`config.mk`:
```
export PLATFORM = asap7
export DESIGN_NAME = field_addsub_vec
export DESIGN_NICKNAME = d
export VERILOG_FILES = /design/src/rtl/field_addsub_pkg.sv /design/src/rtl/field_addsub_lane.sv /design/src/rtl/field_addsub_vec.sv
export SDC_FILE = /design/constraint.sdc
export NUM_CORES = 1
export LEC_CHECK = 0
export BUFFER_PORTS_ARGS = -buffer_cell BUFx2_ASAP7_75t_R
export CAP_MARGIN = 40
export CORE_ASPECT_RATIO = 1.25
export CORE_UTILIZATION = 45
export CORNER = WC
export DETAILED_ROUTE_END_ITERATION = 12
export HOLD_SLACK_MARGIN = 3.0
export PLACE_DENSITY = 0.65
export SKIP_LAST_GASP = 1
export SYNTH_ARGS = -nofsm -noshare
export SYNTH_HDL_FRONTEND = slang
export SYNTH_SLANG_ARGS = --single-unit
```
`constraint.sdc`:
```
# times in ps, capacitances in fF
create_clock -name clk -period 690 [get_ports clk]
set_input_delay 69 -clock clk [delete_from_list [all_inputs] [get_ports clk]]
set_output_delay 69 -clock clk [all_outputs]
set_load 2 [all_outputs]
```
`src/rtl/field_addsub_pkg.sv`:
```
// Shared types and constants for the vector mod-p adder/subtractor.
// Field width and modulus come from `F_NBITS / `F_Q.
`ifndef F_NBITS
`define F_NBITS 7
`endif
`ifndef F_Q
`define F_Q 97
`endif

package field_addsub_pkg;

  localparam int unsigned LANE_W = `F_NBITS;
  localparam logic [LANE_W-1:0] P = LANE_W'(`F_Q);

  typedef enum logic [1:0] {
    ADD  = 2'd0,
    SUB  = 2'd1,
    NEG  = 2'd2,
    PASS = 2'd3
  } op_t;

  typedef logic [LANE_W-1:0] elem_t;

endpackage

```
`src/rtl/field_addsub_lane.sv`:
```
// One mod-p lane: stage1 registers the raw sum/difference and its correction flag,
// stage2 is the combinational reduction sampled by the top-level result register.
module field_addsub_lane
  import field_addsub_pkg::*;
(
  input  logic  clk,
  input  logic  rst,
  input  logic  load,
  input  op_t   op,
  input  elem_t a,
  input  elem_t b,
  output elem_t res
);

  logic [LANE_W:0] a_x, b_x, p_x, sum, dif;
  logic [LANE_W:0] raw;
  logic            flag;
  op_t             op_q;

  always_comb begin
    a_x = {1'b0, a};
    b_x = {1'b0, b};
    p_x = {1'b0, P};
    sum = a_x + b_x;
    dif = a_x - b_x;
  end

  // flag means: ADD overflowed p, SUB borrowed, NEG operand was zero
  always_ff @(posedge clk or posedge rst) begin
    if (rst) begin
      raw  <= '0;
      flag <= 1'b0;
      op_q <= ADD;
    end else if (load) begin
      op_q <= op;
      case (op)
        ADD: begin
          raw  <= sum;
          flag <= (sum >= p_x);
        end
        SUB: begin
          raw  <= dif;
          flag <= dif[LANE_W];
        end
        NEG: begin
          raw  <= p_x - a_x;
          flag <= (a == '0);
        end
        default: begin
          raw  <= a_x;
          flag <= 1'b0;
        end
      endcase
    end
  end

  always_comb begin
    res = raw[LANE_W-1:0];
    case (op_q)
      ADD:     if (flag) res = LANE_W'(raw - p_x);
      SUB:     if (flag) res = LANE_W'(raw + p_x);
      NEG:     if (flag) res = '0;
      default: res = raw[LANE_W-1:0];
    endcase
  end

endmodule

```
`src/rtl/field_addsub_vec.sv`:
```
// NLANES-wide mod-p add/sub/negate/pass with a shared start/ready handshake and
// N_CYC-cycle latency. Optional range check enabled by FIELD_ADDSUB_RANGECHK_EN.
module field_addsub_vec
  import field_addsub_pkg::*;
#(
  parameter int unsigned NLANES  = 4,
  parameter int unsigned N_CYC   = 2,
  parameter int unsigned DFL_OUT = 0
) (
  input  logic                       clk,
  input  logic                       rst,
  input  logic                       en,
  input  op_t                        op,
  input  logic [NLANES*LANE_W-1:0]   a,
  input  logic [NLANES*LANE_W-1:0]   b,
  output logic                       ready_pulse,
  output logic                       ready,
  output logic [NLANES*LANE_W-1:0]   c
`ifdef FIELD_ADDSUB_RANGECHK_EN
  ,
  output logic                       range_err
`endif
);

  localparam int unsigned CW = (N_CYC > 1) ? $clog2(N_CYC) : 1;

  typedef enum logic {IDLE, BUSY} state_t;

  state_t                     state;
  logic [CW-1:0]              cnt;
  logic                       accept, done;
  logic [NLANES*LANE_W-1:0]   res;

  assign accept = en && ready;
  assign done   = (state == BUSY) && (cnt == CW'(N_CYC - 1));

  for (genvar i = 0; i < NLANES; i++) begin : g_lane
    field_addsub_lane u_lane (
      .clk  (clk),
      .rst  (rst),
      .load (accept),
      .op   (op),
      .a    (a[i*LANE_W +: LANE_W]),
      .b    (b[i*LANE_W +: LANE_W]),
      .res  (res[i*LANE_W +: LANE_W])
    );
  end

  // ready rises in the last busy cycle so an en there is captured on the same edge
  // that retires the current op, giving one op per N_CYC cycles back-to-back.
  always_ff @(posedge clk or posedge rst) begin
    if (rst) begin
      state       <= IDLE;
      cnt         <= '0;
      ready       <= 1'b1;
      ready_pulse <= 1'b0;
      c           <= {NLANES{LANE_W'(DFL_OUT)}};
    end else begin
      ready_pulse <= done;
      if (done) c <= res;
      case (state)
        IDLE: begin
          if (accept) begin
            state <= BUSY;
            cnt   <= '0;
            ready <= 1'b0;
          end
        end
        BUSY: begin
          if (done) begin
            cnt <= '0;
            if (accept) ready <= 1'b0;
            else        state <= IDLE;
          end else begin
            cnt <= cnt + CW'(1);
            if (cnt == CW'(N_CYC - 2)) ready <= 1'b1;
          end
        end
        default: state <= IDLE;
      endcase
    end
  end

`ifdef FIELD_ADDSUB_RANGECHK_EN
  logic [NLANES-1:0] lane_bad;
  logic              range_pend;

  always_comb begin
    lane_bad = '0;
    for (int unsigned i = 0; i < NLANES; i++)
      lane_bad[i] = (a[i*LANE_W +: LANE_W] >= P) ||
                    (((op == ADD) || (op == SUB)) && (b[i*LANE_W +: LANE_W] >= P));
  end

  always_ff @(posedge clk or posedge rst) begin
    if (rst) begin
      range_pend <= 1'b0;
      range_err  <= 1'b0;
    end else begin
      if (accept) range_pend <= |lane_bad;
      if (done)        range_err <= range_pend;
      else if (accept) range_err <= 1'b0;
    end
  end
`endif

endmodule

```
`asap7_excerpts/config.mk`:
```
# From asap7/config.mk (excerpt)
# A value set with ?= is a default, which the design's own settings replace.
export DONT_USE_CELLS          = *x1p*_ASAP7* *xp*_ASAP7*
export DONT_USE_CELLS          += SDF* ICG*
export IO_PLACER_H             ?= M4
export IO_PLACER_V             ?= M5
export MIN_ROUTING_LAYER       ?= M2
export MIN_CLK_ROUTING_LAYER   ?= M4
export MAX_ROUTING_LAYER       ?= M7
```
`asap7_excerpts/tech.lef`:
```
# From asap7/lef/asap7_tech_1x_201209.lef (excerpt)
LAYER M2
  TYPE ROUTING ;
  DIRECTION HORIZONTAL ;
  WIDTH 0.018 ;
  PITCH 0.045 0.036 ;
END M2
LAYER M3
  TYPE ROUTING ;
  DIRECTION VERTICAL ;
  PITCH 0.036 ;
  WIDTH 0.018 ;
END M3
LAYER M4
  TYPE ROUTING ;
  DIRECTION HORIZONTAL ;
  PITCH 0.048 ;
  WIDTH 0.024 ;
END M4
LAYER M5
  TYPE ROUTING ;
  DIRECTION VERTICAL ;
  PITCH 0.048 ;
  WIDTH 0.024 ;
END M5
LAYER M6
  TYPE ROUTING ;
  DIRECTION HORIZONTAL ;
  PITCH 0.064 ;
  WIDTH 0.032 ;
END M6
LAYER M7
  TYPE ROUTING ;
  DIRECTION VERTICAL ;
  PITCH 0.064 ;
  WIDTH 0.032 ;
  TYPE ROUTING ;
  DIRECTION VERTICAL ;
END M7
# From asap7/lef/asap7sc7p5t_28_R_1x_220121a.lef (excerpt)
SITE asap7sc7p5t
  CLASS CORE ;
  SIZE 0.054 BY 0.270 ;
END asap7sc7p5t
```
`asap7_excerpts/setRC.tcl`:
```
# From asap7/setRC.tcl (excerpt)
# kohm/um and fF/um, for estimates until the routed wires are extracted.
set_layer_rc -layer M2 -resistance 4.62311E-02 -capacitance 1.84542E-01
set_layer_rc -layer M3 -resistance 3.63251E-02 -capacitance 1.53955E-01
set_layer_rc -layer M4 -resistance 2.03083E-02 -capacitance 1.89434E-01
set_layer_rc -layer M5 -resistance 1.93005E-02 -capacitance 1.71593E-01
set_layer_rc -layer M6 -resistance 1.18619E-02 -capacitance 1.76146E-01
set_layer_rc -layer M7 -resistance 1.25311E-02 -capacitance 1.47030E-01
set_wire_rc -signal -resistance 3.23151E-02 -capacitance 1.73323E-01
set_wire_rc -clock -resistance 5.13971E-02 -capacitance 1.44549E-01
```
`asap7_excerpts/cells.lib`:
```
/* An excerpt, not the whole library; the values are those that the flow read. Cells: for some kinds
   of gate, the type with the most instances after synthesis (run 1). Some cells of the worst setup
   path after layout (run 1) are included. Delay tables are given for some arcs of that path, cut to
   the rows and columns near its slews and loads. Where several tables fit an arc's edges, the
   slowest sets its delay; tables that set no delay on this path are left out. The other tables are
   samples, cut to their first index points. All files have the units and conditions of the first.
   Other cells, attributes and tables are omitted. */
/* asap7/lib/NLDM/asap7sc7p5t_AO_RVT_SS_nldm_211120.lib.gz */
library (asap7sc7p5t_AO_RVT_SS_nldm_211120) {
  delay_model : table_lookup;
  capacitive_load_unit (1,ff);
  leakage_power_unit : "1pW";
  time_unit : "1ps";
  voltage_unit : "1V";
  nom_temperature : 100;
  nom_voltage : 0.63;
  operating_conditions (PVT_0P63V_100C) {
    process : 1;
    temperature : 100;
    voltage : 0.63;
  }
  lu_table_template (delay_template_7x7_x1) {
    variable_1 : input_net_transition;
    variable_2 : total_output_net_capacitance;
  }
  power_lut_template (power_template_7x7_x1) {
    variable_1 : input_transition_time;
    variable_2 : total_output_net_capacitance;
  }
  cell (AO21x1_ASAP7_75t_R) {
    area : 0.08748;
    leakage_power () {
      value : 1595.57;
    }
    pin (Y) {
      direction : output;
      function : "(A1 * A2) + (B)";
      max_capacitance : 46.08;
      internal_power () {
        related_pin : "B";
        when : "(!A1 * !A2)";
        rise_power (power_template_7x7_x1) {
          index_1 ("5, 10, 20");
          index_2 ("0.72, 1.44");
          values ( \
            "0.0825674, 0.085276", \
            "0.0801757, 0.0829891", \
            "0.0757783, 0.0782676" \
          );
        }
      }
    }
    pin (A1) {
      direction : input;
      capacitance : 0.514506;
    }
    pin (A2) {
      direction : input;
      capacitance : 0.528252;
    }
    pin (B) {
      direction : input;
      capacitance : 0.529141;
    }
  }
  cell (AOI211x1_ASAP7_75t_R) {
    area : 0.17496;
    pin (Y) {
      direction : output;
      function : "(!A1 * !B * !C) + (!A2 * !B * !C)";
      max_capacitance : 46.08;
      timing () {
        related_pin : "B";
        timing_sense : negative_unate;
        timing_type : combinational;
        when : "(!A1 * A2 * !C)";
        cell_rise (delay_template_7x7_x1) {
          index_1 ("10, 20, 40");
          index_2 ("0.72, 1.44, 2.88");
          values ( \
            "20.5107, 27.4455, 41.1606", \
            "22.7881, 29.7859, 43.5676", \
            "26.772, 34.2965, 48.1468" \
          );
        }
      }
    }
    pin (A1) {
      direction : input;
      capacitance : 0.760731;
    }
    pin (A2) {
      direction : input;
      capacitance : 0.842862;
    }
    pin (B) {
      direction : input;
      capacitance : 0.820116;
    }
    pin (C) {
      direction : input;
      capacitance : 0.904409;
    }
  }
}
/* asap7/lib/NLDM/asap7sc7p5t_INVBUF_RVT_SS_nldm_220122.lib.gz */
library (asap7sc7p5t_INVBUF_RVT_SS_nldm_211120) {
  cell (BUFx2_ASAP7_75t_R) {
    area : 0.0729;
    leakage_power () {
      value : 1885.9;
    }
    pin (Y) {
      direction : output;
      function : "A";
      max_capacitance : 92.16;
    }
    pin (A) {
      direction : input;
      capacitance : 0.5065;
    }
  }
  cell (INVx1_ASAP7_75t_R) {
    area : 0.04374;
    leakage_power () {
      value : 707.158;
    }
    pin (Y) {
      direction : output;
      function : "!A";
      max_capacitance : 46.08;
    }
    pin (A) {
      direction : input;
      capacitance : 0.578766;
    }
  }
}
/* asap7/lib/NLDM/asap7sc7p5t_SEQ_RVT_SS_nldm_220123.lib */
library (asap7sc7p5t_SEQ_RVT_SS_nldm_220123) {
  lu_table_template (delay_template_7x7) {
    variable_1 : input_net_transition;
    variable_2 : total_output_net_capacitance;
  }
  power_lut_template (passive_power_template_7x1) {
    variable_1 : input_transition_time;
  }
  cell (DFFASRHQNx1_ASAP7_75t_R) {
    area : 0.37908;
    leakage_power () {
      value : 4004.39;
    }
    pin (QN) {
      direction : output;
      function : "IQN";
      max_capacitance : 46.08;
      timing () {
        related_pin : "CLK";
        timing_sense : non_unate;
        timing_type : rising_edge;
        cell_fall (delay_template_7x7) {
          index_1 ("20, 40");
          index_2 ("5.76, 11.52");
          values ( \
            "129.978, 162.66", \
            "136.878, 169.595" \
          );
        }
      }
    }
    pin (CLK) {
      direction : input;
      capacitance : 0.433982;
      internal_power () {
        when : "(!D * !RESETN * !SETN * !QN)";
        rise_power (passive_power_template_7x1) {
          index_1 ("5, 10");
          values ( \
            "0.212268, 0.210696" \
          );
        }
      }
    }
    pin (D) {
      direction : input;
      capacitance : 0.527811;
    }
    pin (RESETN) {
      direction : input;
      capacitance : 0.704025;
    }
    pin (SETN) {
      direction : input;
      capacitance : 1.02641;
    }
    ff (IQN,IQNN) {
      clear : "!SETN";
      clocked_on : "CLK";
      next_state : "!D";
      preset : "!RESETN";
    }
  }
}
/* asap7/lib/NLDM/asap7sc7p5t_SIMPLE_RVT_SS_nldm_211120.lib.gz */
library (asap7sc7p5t_SIMPLE_RVT_SS_nldm_211120) {
  lu_table_template (delay_template_7x7_x1) {
    variable_1 : input_net_transition;
    variable_2 : total_output_net_capacitance;
  }
  cell (NAND2x1_ASAP7_75t_R) {
    area : 0.08748;
    pin (Y) {
      direction : output;
      function : "(!A) + (!B)";
      max_capacitance : 46.08;
      timing () {
        related_pin : "A";
        timing_sense : negative_unate;
        timing_type : combinational;
        cell_fall (delay_template_7x7_x1) {
          index_1 ("80, 160, 320");
          index_2 ("2.88, 5.76");
          values ( \
            "37.6811, 52.6073", \
            "48.7152, 67.6634", \
            "62.3365, 88.6727" \
          );
        }
      }
    }
    pin (A) {
      direction : input;
      capacitance : 0.924899;
    }
    pin (B) {
      direction : input;
      capacitance : 0.924444;
    }
  }
  cell (OR4x1_ASAP7_75t_R) {
    area : 0.10206;
    pin (Y) {
      direction : output;
      function : "(A) + (B) + (C) + (D)";
      max_capacitance : 46.08;
      timing () {
        related_pin : "C";
        timing_sense : positive_unate;
        timing_type : combinational;
        cell_fall (delay_template_7x7_x1) {
          index_1 ("40, 80, 160");
          index_2 ("0.72, 1.44");
          values ( \
            "62.1578, 68.4598", \
            "68.5641, 74.97", \
            "77.4539, 84.1589" \
          );
        }
      }
    }
    pin (A) {
      direction : input;
      capacitance : 0.553988;
    }
    pin (B) {
      direction : input;
      capacitance : 0.50988;
    }
    pin (C) {
      direction : input;
      capacitance : 0.505853;
    }
    pin (D) {
      direction : input;
      capacitance : 0.524946;
    }
  }
}
```
== The excerpt's cells in the synthesized netlist (run 1) ==
Cells by type
  INVx1: count 107, total area 4.680 sq um
  AO21x1: count 96, total area 8.398 sq um
  DFFASRHQNx1: count 66, total area 25.019 sq um
  BUFx2: count 61, total area 4.447 sq um
  NAND2x1: count 42, total area 3.674 sq um
  OR4x1: count 19, total area 1.939 sq um
  AOI211x1: count 7, total area 1.225 sq um
  types not in the excerpt (37): count 506, total area 62.038 sq um
  all cells: count 904, total area 111.420 sq um

== Cell delays on the worst setup path of the routed design (run 1) ==
With extracted wires. A load is pins plus wire; the timer also models wire resistance, so a delay can differ from the table's value at that load.
Launch
  path type: reg2reg
  launch clock arrival: 92.0 ps
Arc by arc
  DFFASRHQNx1: arc CLK -> QN, edge in and out rise -> fall, wire delay to the input 0.0 ps, slew at the input 33.7 ps, fanout 11, load capacitance 8.60 fF, cell delay 150.1 ps, arrival at the output 242.1 ps
  INVx2: arc A -> Y, edge in and out fall -> rise, wire delay to the input 0.7 ps, slew at the input 118.8 ps, fanout 19, load capacitance 16.41 fF, cell delay 98.0 ps, arrival at the output 340.8 ps
  NAND2x1: arc A -> Y, edge in and out rise -> fall, wire delay to the input 2.4 ps, slew at the input 142.3 ps, fanout 6, load capacitance 5.00 fF, cell delay 59.3 ps, arrival at the output 402.5 ps
  OR4x1: arc C -> Y, edge in and out fall -> fall, wire delay to the input 0.4 ps, slew at the input 73.1 ps, fanout 2, load capacitance 1.17 fF, cell delay 71.4 ps, arrival at the output 474.3 ps
  OA211x2: arc B -> Y, edge in and out fall -> fall, wire delay to the input 0.1 ps, slew at the input 27.9 ps, fanout 1, load capacitance 0.89 fF, cell delay 57.9 ps, arrival at the output 532.4 ps
  AOI211x1: arc B -> Y, edge in and out fall -> rise, wire delay to the input 0.1 ps, slew at the input 21.9 ps, fanout 1, load capacitance 0.58 fF, cell delay 21.8 ps, arrival at the output 554.2 ps
  AO21x1: arc B -> Y, edge in and out rise -> rise, wire delay to the input 0.0 ps, slew at the input 53.2 ps, fanout 1, load capacitance 0.58 fF, cell delay 32.3 ps, arrival at the output 586.6 ps
End of the path
  arrival time: 586.7 ps
  data required time: 754.4 ps
  slack: 167.8 ps

==> flow_metrics.py, run 1 <==
metrics = {
    "outcome": {
        "outcome": "finished, final reports clean",
    },
    "layout": {
        "fillCellCount": 1328,
        "nets": 1087,
        "multi_input_area_um2": 75.9,
        "drive_gt1_share_pct": 39.0,
        "final_core_util_pct": 50.4,
        "register_area_um2": 25.0,
        "diodes": 0,
        "syn2layout_area_growth_pct": 9.64,
        "fin_cells": 1146,
    },
    "grt": {
        "overflow": 0,
        "track_usage_pct": 8.72,
        "grt_first_pass_wirelength_mm": 3.69,
        "grt_start_max_net_pins": 45,
        "first_global_vias": 7514,
    },
    "die": {
        "ioPinCount": 91,
        "rows": 64,
        "die_w_um": 16.1,
        "start_util_pct": 45.9,
        "die_h_um": 19.6,
        "die_area_um2": 315,
        "fp.coreArea_um2": 243,
    },
    "yosys": {
        "yosys.area_share.simple_pct": 19.4,
        "synth_cell_type_count": 44,
        "async_flop_share_pct": 100,
        "yosys.area.top_type": "DFFASRHQNx1",
        "synthFlopType": "DFFASRHQNx1",
        "seq_area_frac_synth_pct": 22.5,
        "netlist_instances": 904,
        "synth_compound_area_share_pct": 32.7,
        "synth_comb_area_leader": "compound AO/OA/AOI/OAI gates",
        "syn_area_per_cell_um2": 0.123,
        "synth.top_cell.area_share_pct": 22.5,
        "synth_fa_ha_area_share_pct": 6.03,
        "yosysMostFrequentCell": "INVx1",
        "synth_area_leaders": "DFFASRHQNx1, AO21x1, XNOR2x2",
        "ys_ff_latch": 66,
        "ys.warnings.count": 1,
        "syn_area_um2": 111,
        "synthXorXnorAreaFrac_pct": 10.0,
        "synthTopCellsByCount": "INVx1, AO21x1, DFFASRHQNx1",
    },
    "cts": {
        "clk_pin_slew_ps": 34,
        "cts_setup_buffers": 0,
        "ctsHtreeMaxLevel": 3,
        "cts_resized": 0,
        "cts_buffer_depth": 2,
        "cts_sinks": 66,
        "cts_hold_buffers": 0,
        "clock_latency_ps": 92,
        "cts_inserted_buffers": 9,
        "cts_tree": "built",
        "cts_root_buf": "BUFx4",
    },
    "placement": {
        "finalWeightedCongestion": 0.542,
        "placed_cells": 1130,
        "io_buffers": 90,
        "dp_hpwl_mm": 1.81,
    },
    "power_and_ir_drop": {
        "sw_frac_of_total_pct": 41.4,
        "power_density_nw_per_um2": 5810,
        "clkPwrFrac_pct": 10.1,
        "power_uw": 710,
        "p_comb_share_pct": 59.3,
        "internal_power_uw": 415,
        "p_sw_uw": 294,
        "vdd_ir_drop_max_mv": 1.85,
        "p_leak_nw": 1120,
        "power.share.sequential_pct": 30.6,
    },
    "routing": {
        "wl_per_cell_um": 2.00,
        "firstDrtPassIters": 4,
        "vias_per_cell": 7.43,
        "routed_wl_mm": 2.29,
        "drc": 0,
        "ant_nets": 0,
        "drt_iter0_markers": 213,
        "vias": 8511,
    },
    "timing": {
        "layout_min_cycle_time_ps": 522,
        "fin_crit_sh_pct": 75.7,
        "worstMarginPinSlew_ps": 220,
        "hold_viol": 0,
        "slew_headroom_pct": 31.1,
        "finClkSkew_ps": 6.94,
        "final-setup-viol-count": 0,
        "timing.final.max_slew_violations": 0,
        "holdWs_ps": 16.4,
        "rsz0062_at_grt": "false",
        "max_freq_ghz": 1.91,
        "setup_tns_ps": 0,
    },
    "worst_setup_path": {
        "path_class": "reg2reg",
        "cp_max_fo": 19,
        "end_kind": "flop",
        "cp_data_arrival_time_ps": 587,
        "ff2ff_path_depth": 6,
        "r2r-end": "c[20]$_DFFE_PP0P_",
        "startpoint_type": "flop",
        "r2r_start": "g_lane[1].u_lane.op_q[0]$_DFFE_PP0P_",
        "crit_required_ps": 754,
        "r2r_setup_slack_ps": 168,
    },
    "run": {
        "maxCapViolations": 0,
    },
    "worst_hold_path": {
        "hold_path_class": "in2async",
    },
}
worst max-delay path by stage:
stage | end | slack (ps) | cells after the start | from
after floorplan | g_lane[0].u_lane.flag$_DFFE_PP0P_ | 188 | 9 | a[1]
after global placement | g_lane[0].u_lane.flag$_DFFE_PP0P_ | 137 | 10 | a[1]
after detailed placement | g_lane[0].u_lane.flag$_DFFE_PP0P_ | 133 | 10 | a[1]
after CTS | c[20]$_DFFE_PP0P_ | 168 | 6 | g_lane[1].u_lane.op_q[0]$_DFFE_PP0P_
after global routing | c[20]$_DFFE_PP0P_ | 150 | 6 | g_lane[1].u_lane.op_q[0]$_DFFE_PP0P_
final | c[20]$_DFFE_PP0P_ | 168 | 6 | g_lane[1].u_lane.op_q[0]$_DFFE_PP0P_
metal layers:
| layer | wire length [um] | up-vias | track usage, % |
|---|---|---|---|
| M7 | 0 | - | 0 |
| M6 | 0 | 0 | 0 |
| M5 | 65 | 0 | 2.21 |
| M4 | 187 | 58 | 1.75 |
| M3 | 1100 | 455 | 17.2 |
| M2 | 938 | 4687 | 21.2 |
| M1 | - | 3311 | - |
worst max-delay path, stage by stage, from the launching register on:
cell and delay, ps:
DFFASRHQNx1 150, INVx2 98, NAND2x1 59, OR4x1 71, OA211x2 58, AOI211x1 22, AO21x1 32
power by group through the flow:
stage	logic (mW)	registers [mW]	clock network, mW
6_report	0.421	0.217	0.0716
5_1_grt	0.444	0.222	0.0750
4_1_cts	0.423	0.217	0.0724
3_5_place_dp	0.422	0.219	0
3_3_place_gp	0.420	0.219	0
2_1_floorplan	0.391	0.191	0
layout by cell type, fill, tap and decap left out, drive strengths merged, types with 2 or more instances in the layout:
master     netlist  routed
AND2            40      40
BUF             71     118
OR5             10      10
OR3             25      25
AO221           21      21
MAJ             31      31
AOI21           23      23
AOI221           3       3
OR4             19      19
AND3            34      34
OR2             21      21
NAND3            5       5
OA21            55      55
OA22             8       8
AND5             3       3
AO31             5       5
AND4            12      12
XOR2            19      19
FA              13      13
INV            112     114
AO21            96      96
AO211            2       2
XNOR2           50      50
AO222            4       4
TIEHI            1      66
OA211           31      31
AO32             4       4
OA31             5       5
OAI22            3       3
AOI211           7       7
OA221            5       5
AOI22            6       6
NOR2            21      21
NAND2           42      42
OAI21           20      20
AO22            10      10
DFFASRHQN       66      66
through the flow:
step	setup slack [ps]	cell area, um^2
4_1_cts	168	122
2_1_floorplan	188	114
5_1_grt	150	122
3_5_place_dp	133	120
6_report	168	122
3_3_place_gp	137	120
layout make-up:
class                      instances  area share (%)
clock inverter                     2           0.143
tie                               66            2.36
clock buffer                      14            1.52
sequential                        66            20.5
tap                              128            3.06
multi-input combinational        654            62.1
timing repair buffer             104            6.22
inverter                         112            4.09
cells by family (layout without fill, tap and decap cells):
group | after synthesis | after routing
AO/OA/AOI/OAI | 308 | 308
AND/OR/NAND/NOR | 233 | 233
buffers and inverters | 183 | 232
XOR/XNOR | 69 | 69
flip-flops | 66 | 66
adder cells (fa/ha/maj) | 44 | 44
other | 1 | 66
state kept, by name, indices dropped and copies added, names as in the netlist:
register / flops
g_lane.u_lane.raw: 28
g_lane.u_lane.op_q: 2
c: 28
ready_pulse: 1
ready: 1
state: 1
cnt: 1
g_lane.u_lane.flag: 4
No activity file was read; power rests on OpenSTA's default activity.
==> run 2: changes to the inputs <==
--- a/config.mk
+++ b/config.mk
@@ -5,6 +5,7 @@
 export SDC_FILE = /design/constraint.sdc
 export NUM_CORES = 1
 export LEC_CHECK = 0
+export ABC_AREA = 1
 export BUFFER_PORTS_ARGS = -buffer_cell BUFx2_ASAP7_75t_R
 export CAP_MARGIN = 40
 export CORE_ASPECT_RATIO = 1.25
==> constraint.sdc (replaced) <==
# times in ps, capacitances in fF
create_clock -name clk -period 540 [get_ports clk]
set_input_delay 54 -clock clk [delete_from_list [all_inputs] [get_ports clk]]
set_output_delay 54 -clock clk [all_outputs]
set_load 2 [all_outputs]
==> run 2 against run 1 <==
  * Clock skew grew 0.29 ps
  * Global-route usage increased by 0.59 points
  * Non-clock buffer count grew 3
  * Hold slack lost 6.4 ps
  * Register-to-register slack worse by 85 ps
  * Highest routed layer unchanged
  * Critical path depth increased by 1
  * Sequential cell count did not move
  * Area after synthesis grew 4.9%
  * Largest cell class unchanged
  * Final area is 5.5% higher
==> flow_metrics.py, run 2 <==
metrics = {
    "timing": {
        "rsz0062_at_grt": "false",
        "slew_headroom_pct": 29.1,
        "hold_viol": 0,
        "fin_crit_sh_pct": 84.7,
        "setup_tns_ps": 0,
        "setup_slack_ps": 82.7,
        "timing.final.max_slew_violations": 0,
        "max_freq_ghz": 2.19,
        "final-setup-viol-count": 0,
        "worstMarginPinSlew_ps": 227,
        "layout_min_cycle_time_ps": 457,
        "finClkSkew_ps": 7.23,
    },
    "cts": {
        "clk_pin_slew_ps": 39,
        "cts_tree": "built",
        "ctsHtreeMaxLevel": 3,
        "cts_inserted_buffers": 9,
        "cts_sinks": 66,
        "cts_resized": 0,
        "clock_latency_ps": 94,
        "cts_root_buf": "BUFx4",
        "cts_setup_buffers": 0,
        "cts_buffer_depth": 2,
    },
    "run": {
        "maxCapViolations": 0,
    },
    "layout": {
        "fillCellCount": 1494,
        "finalInstanceArea_um2": 129,
        "largestRegisters": "c: 28 flops, g_lane.u_lane.raw: 28 flops, g_lane.u_lane.flag: 4 flops",
        "diodes": 0,
        "syn2layout_area_growth_pct": 10.2,
        "final_cell_mix": "INVx1, NAND2x1, BUFx2, NOR2x1, OAI21x1",
        "nets": 1224,
        "final_common_cell": "INVx1",
        "drive_gt1_share_pct": 30.6,
    },
    "die": {
        "fp.coreArea_um2": 256,
        "die_area_um2": 329,
        "start_util_pct": 45.7,
        "rows": 66,
        "ioPinCount": 91,
        "die_w_um": 16.4,
        "die_h_um": 20.0,
    },
    "routing": {
        "vias": 8691,
        "vias_per_cell": 6.75,
        "drt_iter0_markers": 186,
        "firstDrtPassIters": 4,
        "wl_per_cell_um": 1.91,
        "ant_nets": 0,
        "routed-wl-m4_um": 165,
        "routed_wl_mm": 2.46,
        "route.m3.wl_mm": 1.23,
        "wirelength_m2_mm": 1.00,
        "drc": 0,
    },
    "power_and_ir_drop": {
        "power_density_nw_per_um2": 7330,
        "p_leak_nw": 1170,
        "vdd_ir_drop_max_mv": 2.82,
    },
    "yosys": {
        "yosysMostFrequentCell": "INVx1",
        "syn_area_um2": 117,
        "synth_area_leaders": "DFFASRHQNx1, NAND2x1, OAI21x1",
        "ys_ff_latch": 66,
        "yosys.area.top_type": "DFFASRHQNx1",
        "netlist_instances": 1007,
        "seq_area_frac_synth_pct": 21.4,
        "synth.top_cell.area_share_pct": 21.4,
        "ys.warnings.count": 1,
        "synthFlopType": "DFFASRHQNx1",
        "async_flop_share_pct": 100,
        "syn_area_per_cell_um2": 0.116,
        "synthTopCellsByCount": "INVx1, NAND2x1, NOR2x1",
        "synth_cell_type_count": 40,
    },
    "worst_setup_path": {
        "crit_required_ps": 597,
        "cp_data_arrival_time_ps": 514,
        "end_kind": "flop",
        "startpoint_type": "flop",
        "path_class": "reg2reg",
        "cp_max_fo": 17,
        "r2r_start": "g_lane[1].u_lane.op_q[1]$_DFFE_PP0P_",
        "startpoint": "g_lane[1].u_lane.op_q[1]$_DFFE_PP0P_",
    },
    "placement": {
        "place_area_um2": 127,
        "dp_hpwl_mm": 2.03,
        "finalWeightedCongestion": 0.570,
        "pre_cts_ws_ps": 48.2,
        "io_buffers": 90,
    },
    "grt": {
        "track_usage_pct": 9.31,
        "overflow": 0,
        "grt_start_max_net_pins": 51,
        "first_global_vias": 8065,
        "grt_first_pass_wirelength_mm": 3.98,
    },
    "worst_hold_path": {
        "min-delay-start": "en",
        "hold_path_class": "in2reg",
    },
    "outcome": {
        "outcome": "finished, final reports clean",
    },
}
## run 2: cell types whose count changed in the layout (fill, tap and decap cells not counted), moves of 21 or more
cell and change:
XNOR2x2 -43, AOI21x1 +40, NOR2x1 +71, NAND2x1 +67
OR2x2 -21, OAI21x1 +53, AO21x1 -39, INVx1 +38
## run 2: power by group
group,switching [mW],total (mW),internal (mW)
Combinational,0.331,0.604,0.272
Sequential,0.0631,0.265,0.202
Clock,0.0462,0.0757,0.0294
## run 2: cell families (layout without fill, tap and decap cells)
group	count (synthesis)	after routing	synth area share (%)
AND/OR/NAND/NOR	339	339	27.7
AO/OA/AOI/OAI	314	314	30.2
buffers and inverters	215	298	10.6
flip-flops	66	66	21.4
XOR/XNOR	45	45	6.22
adder cells (fa/ha/maj)	27	27	3.84
other	1	66	0.0374
## run 2: worst paths after layout
| kind | to | slack [ps] | depth (start not counted) |
|---|---|---|---|
| max in group asynchronous | g_lane[0].u_lane.raw[0]$_DFFE_PP0P_ | 376 | 3 |
| setup reg to reg | c[3]$_DFFE_PP0P_ | 83 | 7 |
| setup / recovery | c[3]$_DFFE_PP0P_ | 83 | 7 |
| min in group asynchronous | c[15]$_DFFE_PP0P_ | 15 | 2 |
| hold / removal | ready$_DFF_PP1_ | 10 | 3 |
| hold reg to reg | c[2]$_DFFE_PP0P_ | 82 | 1 |
## run 2: stage by stage
stage               utilization [%]  total power [mW]  hold slack, ps  instances
floorplan                         -             0.788            64.0       1072
global placement               49.7             0.870            83.0       1270
detailed placement             49.7             0.874            83.8       1270
CTS                            50.4             0.948            7.93       1287
global route                   50.4             0.989            5.85       1287
finish                         50.4             0.945            10.0       1287
## run 2: timing repair
item                                    in CTS  in global routing
endpoints found under the setup margin       0                  0
endpoints found under the hold margin        1                  0
hold buffers                                 1                  0
## run 2: layer usage
layer / up-vias / GRT usage [%] / share of wire [%]
M1: 3465 / - / -
M5: 0 / 2.15 / 2.5
M7: - / 0 / 0
M2: 4774 / 22.8 / 41
M3: 401 / 18.7 / 50
M6: 0 / 0 / 0
M4: 51 / 1.55 / 6.7
## run 2: critical path: stages (launching register included)
cell and delay, ps:
DFFASRHQNx1 111, BUFx2 64, AND2x4 63, INVx2 51, OA21x2 47, AO21x1 33
AND3x1 26, AOI22x1 21
## run 2: area by class of cell
cell class | instances | area [um^2] | share of cell area (%)
repair buffers | 107 | 7.84 | 6.08
inverters | 175 | 8.25 | 6.40
flip-flops and latches | 66 | 25.0 | 19.4
clock inverters | 7 | 0.656 | 0.509
multi-input cells | 725 | 79.5 | 61.7
tie cells | 66 | 2.89 | 2.24
well taps | 132 | 3.85 | 2.99
clock buffers | 9 | 0.919 | 0.713
==> run 3: changes to the inputs <==
--- a/config.mk
+++ b/config.mk
@@ -13,7 +13,7 @@
 export CORNER = WC
 export DETAILED_ROUTE_END_ITERATION = 12
 export HOLD_SLACK_MARGIN = 3.0
-export PLACE_DENSITY = 0.65
+export PLACE_DENSITY = 0.68
 export SKIP_LAST_GASP = 1
 export SYNTH_ARGS = -nofsm -noshare
 export SYNTH_HDL_FRONTEND = slang
==> constraint.sdc (replaced) <==
# times in ps, capacitances in fF
create_clock -name clk -period 410 [get_ports clk]
set_input_delay 41 -clock clk [delete_from_list [all_inputs] [get_ports clk]]
set_output_delay 41 -clock clk [all_outputs]
set_load 2 [all_outputs]
==> run 3 against run 2 <==
  * Utilization is 2.5 points higher
  * Largest power group unchanged
  * Sequential share of layout area is 0.93 points lower
  * Power is 36% higher
  * Die area stayed put
  * Worst setup slack worse by 66 ps
  * Non-clock buffer count is 82 higher
  * Combinational power is 43% higher
==> flow_metrics.py, run 3 (synthesized netlist as in run 2, its figures left out) <==
metrics = {
    "worst_setup_path": {
        "r2r_setup_slack_ps": 17,
        "ff2ff_path_depth": 9,
        "cp_data_arrival_time_ps": 455,
        "path_class": "reg2reg",
        "end_kind": "flop",
        "startpoint_type": "flop",
        "crit_required_ps": 472,
        "r2r_start": "g_lane[3].u_lane.raw[1]$_DFFE_PP0P_",
        "r2r-end": "c[25]$_DFFE_PP0P_",
        "cp_max_fo": 4,
    },
    "cts": {
        "clock_latency_ps": 95,
        "cts_sinks": 66,
        "cts_inserted_buffers": 9,
        "cts_root_buf": "BUFx4",
        "clk_pin_slew_ps": 34,
        "ctsHtreeMaxLevel": 3,
        "cts_tree": "built",
        "cts_buffer_depth": 2,
    },
    "die": {
        "ioPinCount": 91,
        "fp.coreArea_um2": 256,
        "die_area_um2": 329,
        "rows": 66,
        "start_util_pct": 45.7,
        "die_h_um": 20.0,
        "die_w_um": 16.4,
    },
    "power_and_ir_drop": {
        "p_comb_share_pct": 67.1,
        "p_leak_nw": 1270,
        "p_sw_uw": 586,
        "sw_frac_of_total_pct": 45.6,
        "internal_power_uw": 698,
        "vdd_ir_drop_max_mv": 3.50,
        "power.share.sequential_pct": 25.4,
        "clkPwrFrac_pct": 7.4,
        "power_density_nw_per_um2": 9500,
    },
    "layout": {
        "final_cell_mix": "BUFx2, INVx1, NAND2x1, NOR2x1, OAI21x1",
        "largestRegisters": "c: 28 flops, g_lane.u_lane.raw: 28 flops, g_lane.u_lane.flag: 4 flops",
        "register_area_um2": 25.0,
        "final_common_cell": "BUFx2",
        "finalInstanceArea_um2": 135,
        "fillCellCount": 1494,
        "drive_gt1_share_pct": 35.5,
        "multi_input_area_um2": 79.5,
        "fin_cells": 1369,
        "syn2layout_area_growth_pct": 15.8,
        "nets": 1306,
        "diodes": 0,
    },
    "timing": {
        "worstMarginPinSlew_ps": 133,
        "slew_headroom_pct": 58.3,
        "hold_viol": 0,
        "max_freq_ghz": 2.54,
        "fin_crit_sh_pct": 95.9,
        "finClkSkew_ps": 8.70,
        "rsz0062_at_grt": "false",
        "final-setup-viol-count": 0,
        "timing.final.max_slew_violations": 0,
        "layout_min_cycle_time_ps": 393,
    },
    "routing": {
        "drc": 0,
        "drt_iter0_markers": 192,
        "wl_per_cell_um": 1.78,
        "ant_nets": 0,
        "vias_per_cell": 6.59,
        "firstDrtPassIters": 3,
        "vias": 9018,
        "routed_wl_mm": 2.44,
    },
    "placement": {
        "io_buffers": 90,
        "placed_cells": 1346,
        "finalWeightedCongestion": 0.564,
        "place_area_um2": 133,
        "dp_hpwl_mm": 2.08,
    },
    "worst_hold_path": {
        "hold_depth": 4,
        "min-delay-start": "b[6]",
        "holdPathEnd": "g_lane[0].u_lane.flag$_DFFE_PP0P_",
        "hold_path_class": "in2reg",
    },
    "grt": {
        "first_global_vias": 8173,
        "grt_first_pass_wirelength_mm": 3.93,
        "overflow": 0,
        "track_usage_pct": 9.13,
        "grt_start_max_net_pins": 39,
    },
    "outcome": {
        "outcome": "finished, final reports clean",
    },
    "run": {
        "maxCapViolations": 0,
    },
}
## run 3: layout make-up
| cell class | instances | area share [%] |
|---|---|---|
| well taps | 132 | 2.84 |
| flip-flops and latches | 66 | 18.5 |
| inverters | 175 | 6.17 |
| clock inverters | 6 | 0.377 |
| tie cells | 66 | 2.13 |
| multi-input cells | 725 | 58.8 |
| clock buffers | 10 | 0.732 |
| repair buffers | 189 | 10.5 |
## run 3: power groups by stage
| stage | logic [mW] | registers (mW) | clock network (mW) |
|---|---|---|---|
| 2_1_floorplan | 0.710 | 0.328 | 0 |
| 3_3_place_gp | 0.849 | 0.333 | 0 |
| 3_5_place_dp | 0.855 | 0.335 | 0 |
| 4_1_cts | 0.862 | 0.328 | 0.0971 |
| 5_1_grt | 0.909 | 0.333 | 0.102 |
| 6_report | 0.863 | 0.327 | 0.0955 |
## run 3: repair_timing
action | 4_1_cts | 5_1_grt
setup endpoints to repair | 1 | 1
endpoints found under the hold margin | 27 | 0
resized for setup | 0 | 1
hold buffers | 4 | 0
setup buffers | 1 | 2
pin swaps | 0 | 1
## run 3: worst max-delay path, cell delays in order, from the launching register on
cell         delay [ps]
DFFASRHQNx1         115
NAND2x1              43
INVx2                23
NAND2x1              25
NOR2x1               31
INVx1                24
OR3x1                26
AND3x1               37
NOR2x1               19
AOI21x1              19
## run 3: through the flow
step	power, mW	hold WS [ps]	util (%)	setup TNS [ps]	setup WS, ps
floorplan	1.04	51.0	-	0	1.34
CTS	1.29	9.60	52.8	0	9.22
global route	1.34	6.26	52.9	0	5.04
finish	1.29	13.0	52.9	0	16.8
global placement	1.18	79.4	52.1	-198	-30.2
detailed placement	1.19	79.0	52.1	-260	-40.6
## run 3: worst max path at each step
stage / slack (ps) / cells past startpoint / startpoint / end
after global placement: -30 / 11 / a[0] / g_lane[0].u_lane.flag$_DFFE_PP0P_
after floorplan: 1 / 10 / a[1] / g_lane[0].u_lane.flag$_DFFE_PP0P_
after detailed placement: -41 / 11 / a[0] / g_lane[0].u_lane.flag$_DFFE_PP0P_
final: 17 / 9 / g_lane[3].u_lane.raw[1]$_DFFE_PP0P_ / c[25]$_DFFE_PP0P_
after global routing: 5 / 9 / g_lane[3].u_lane.raw[1]$_DFFE_PP0P_ / c[25]$_DFFE_PP0P_
after CTS: 9 / 9 / g_lane[3].u_lane.raw[1]$_DFFE_PP0P_ / c[25]$_DFFE_PP0P_
## run 3: metal layers
layer	wire, um	vias to the layer above	GRT usage (%)
M3	1220	410	18.6
M5	65	0	2.20
M2	963	4920	21.8
M1	-	3631	-
M6	0	0	0
M4	187	57	1.72
M7	0	-	0
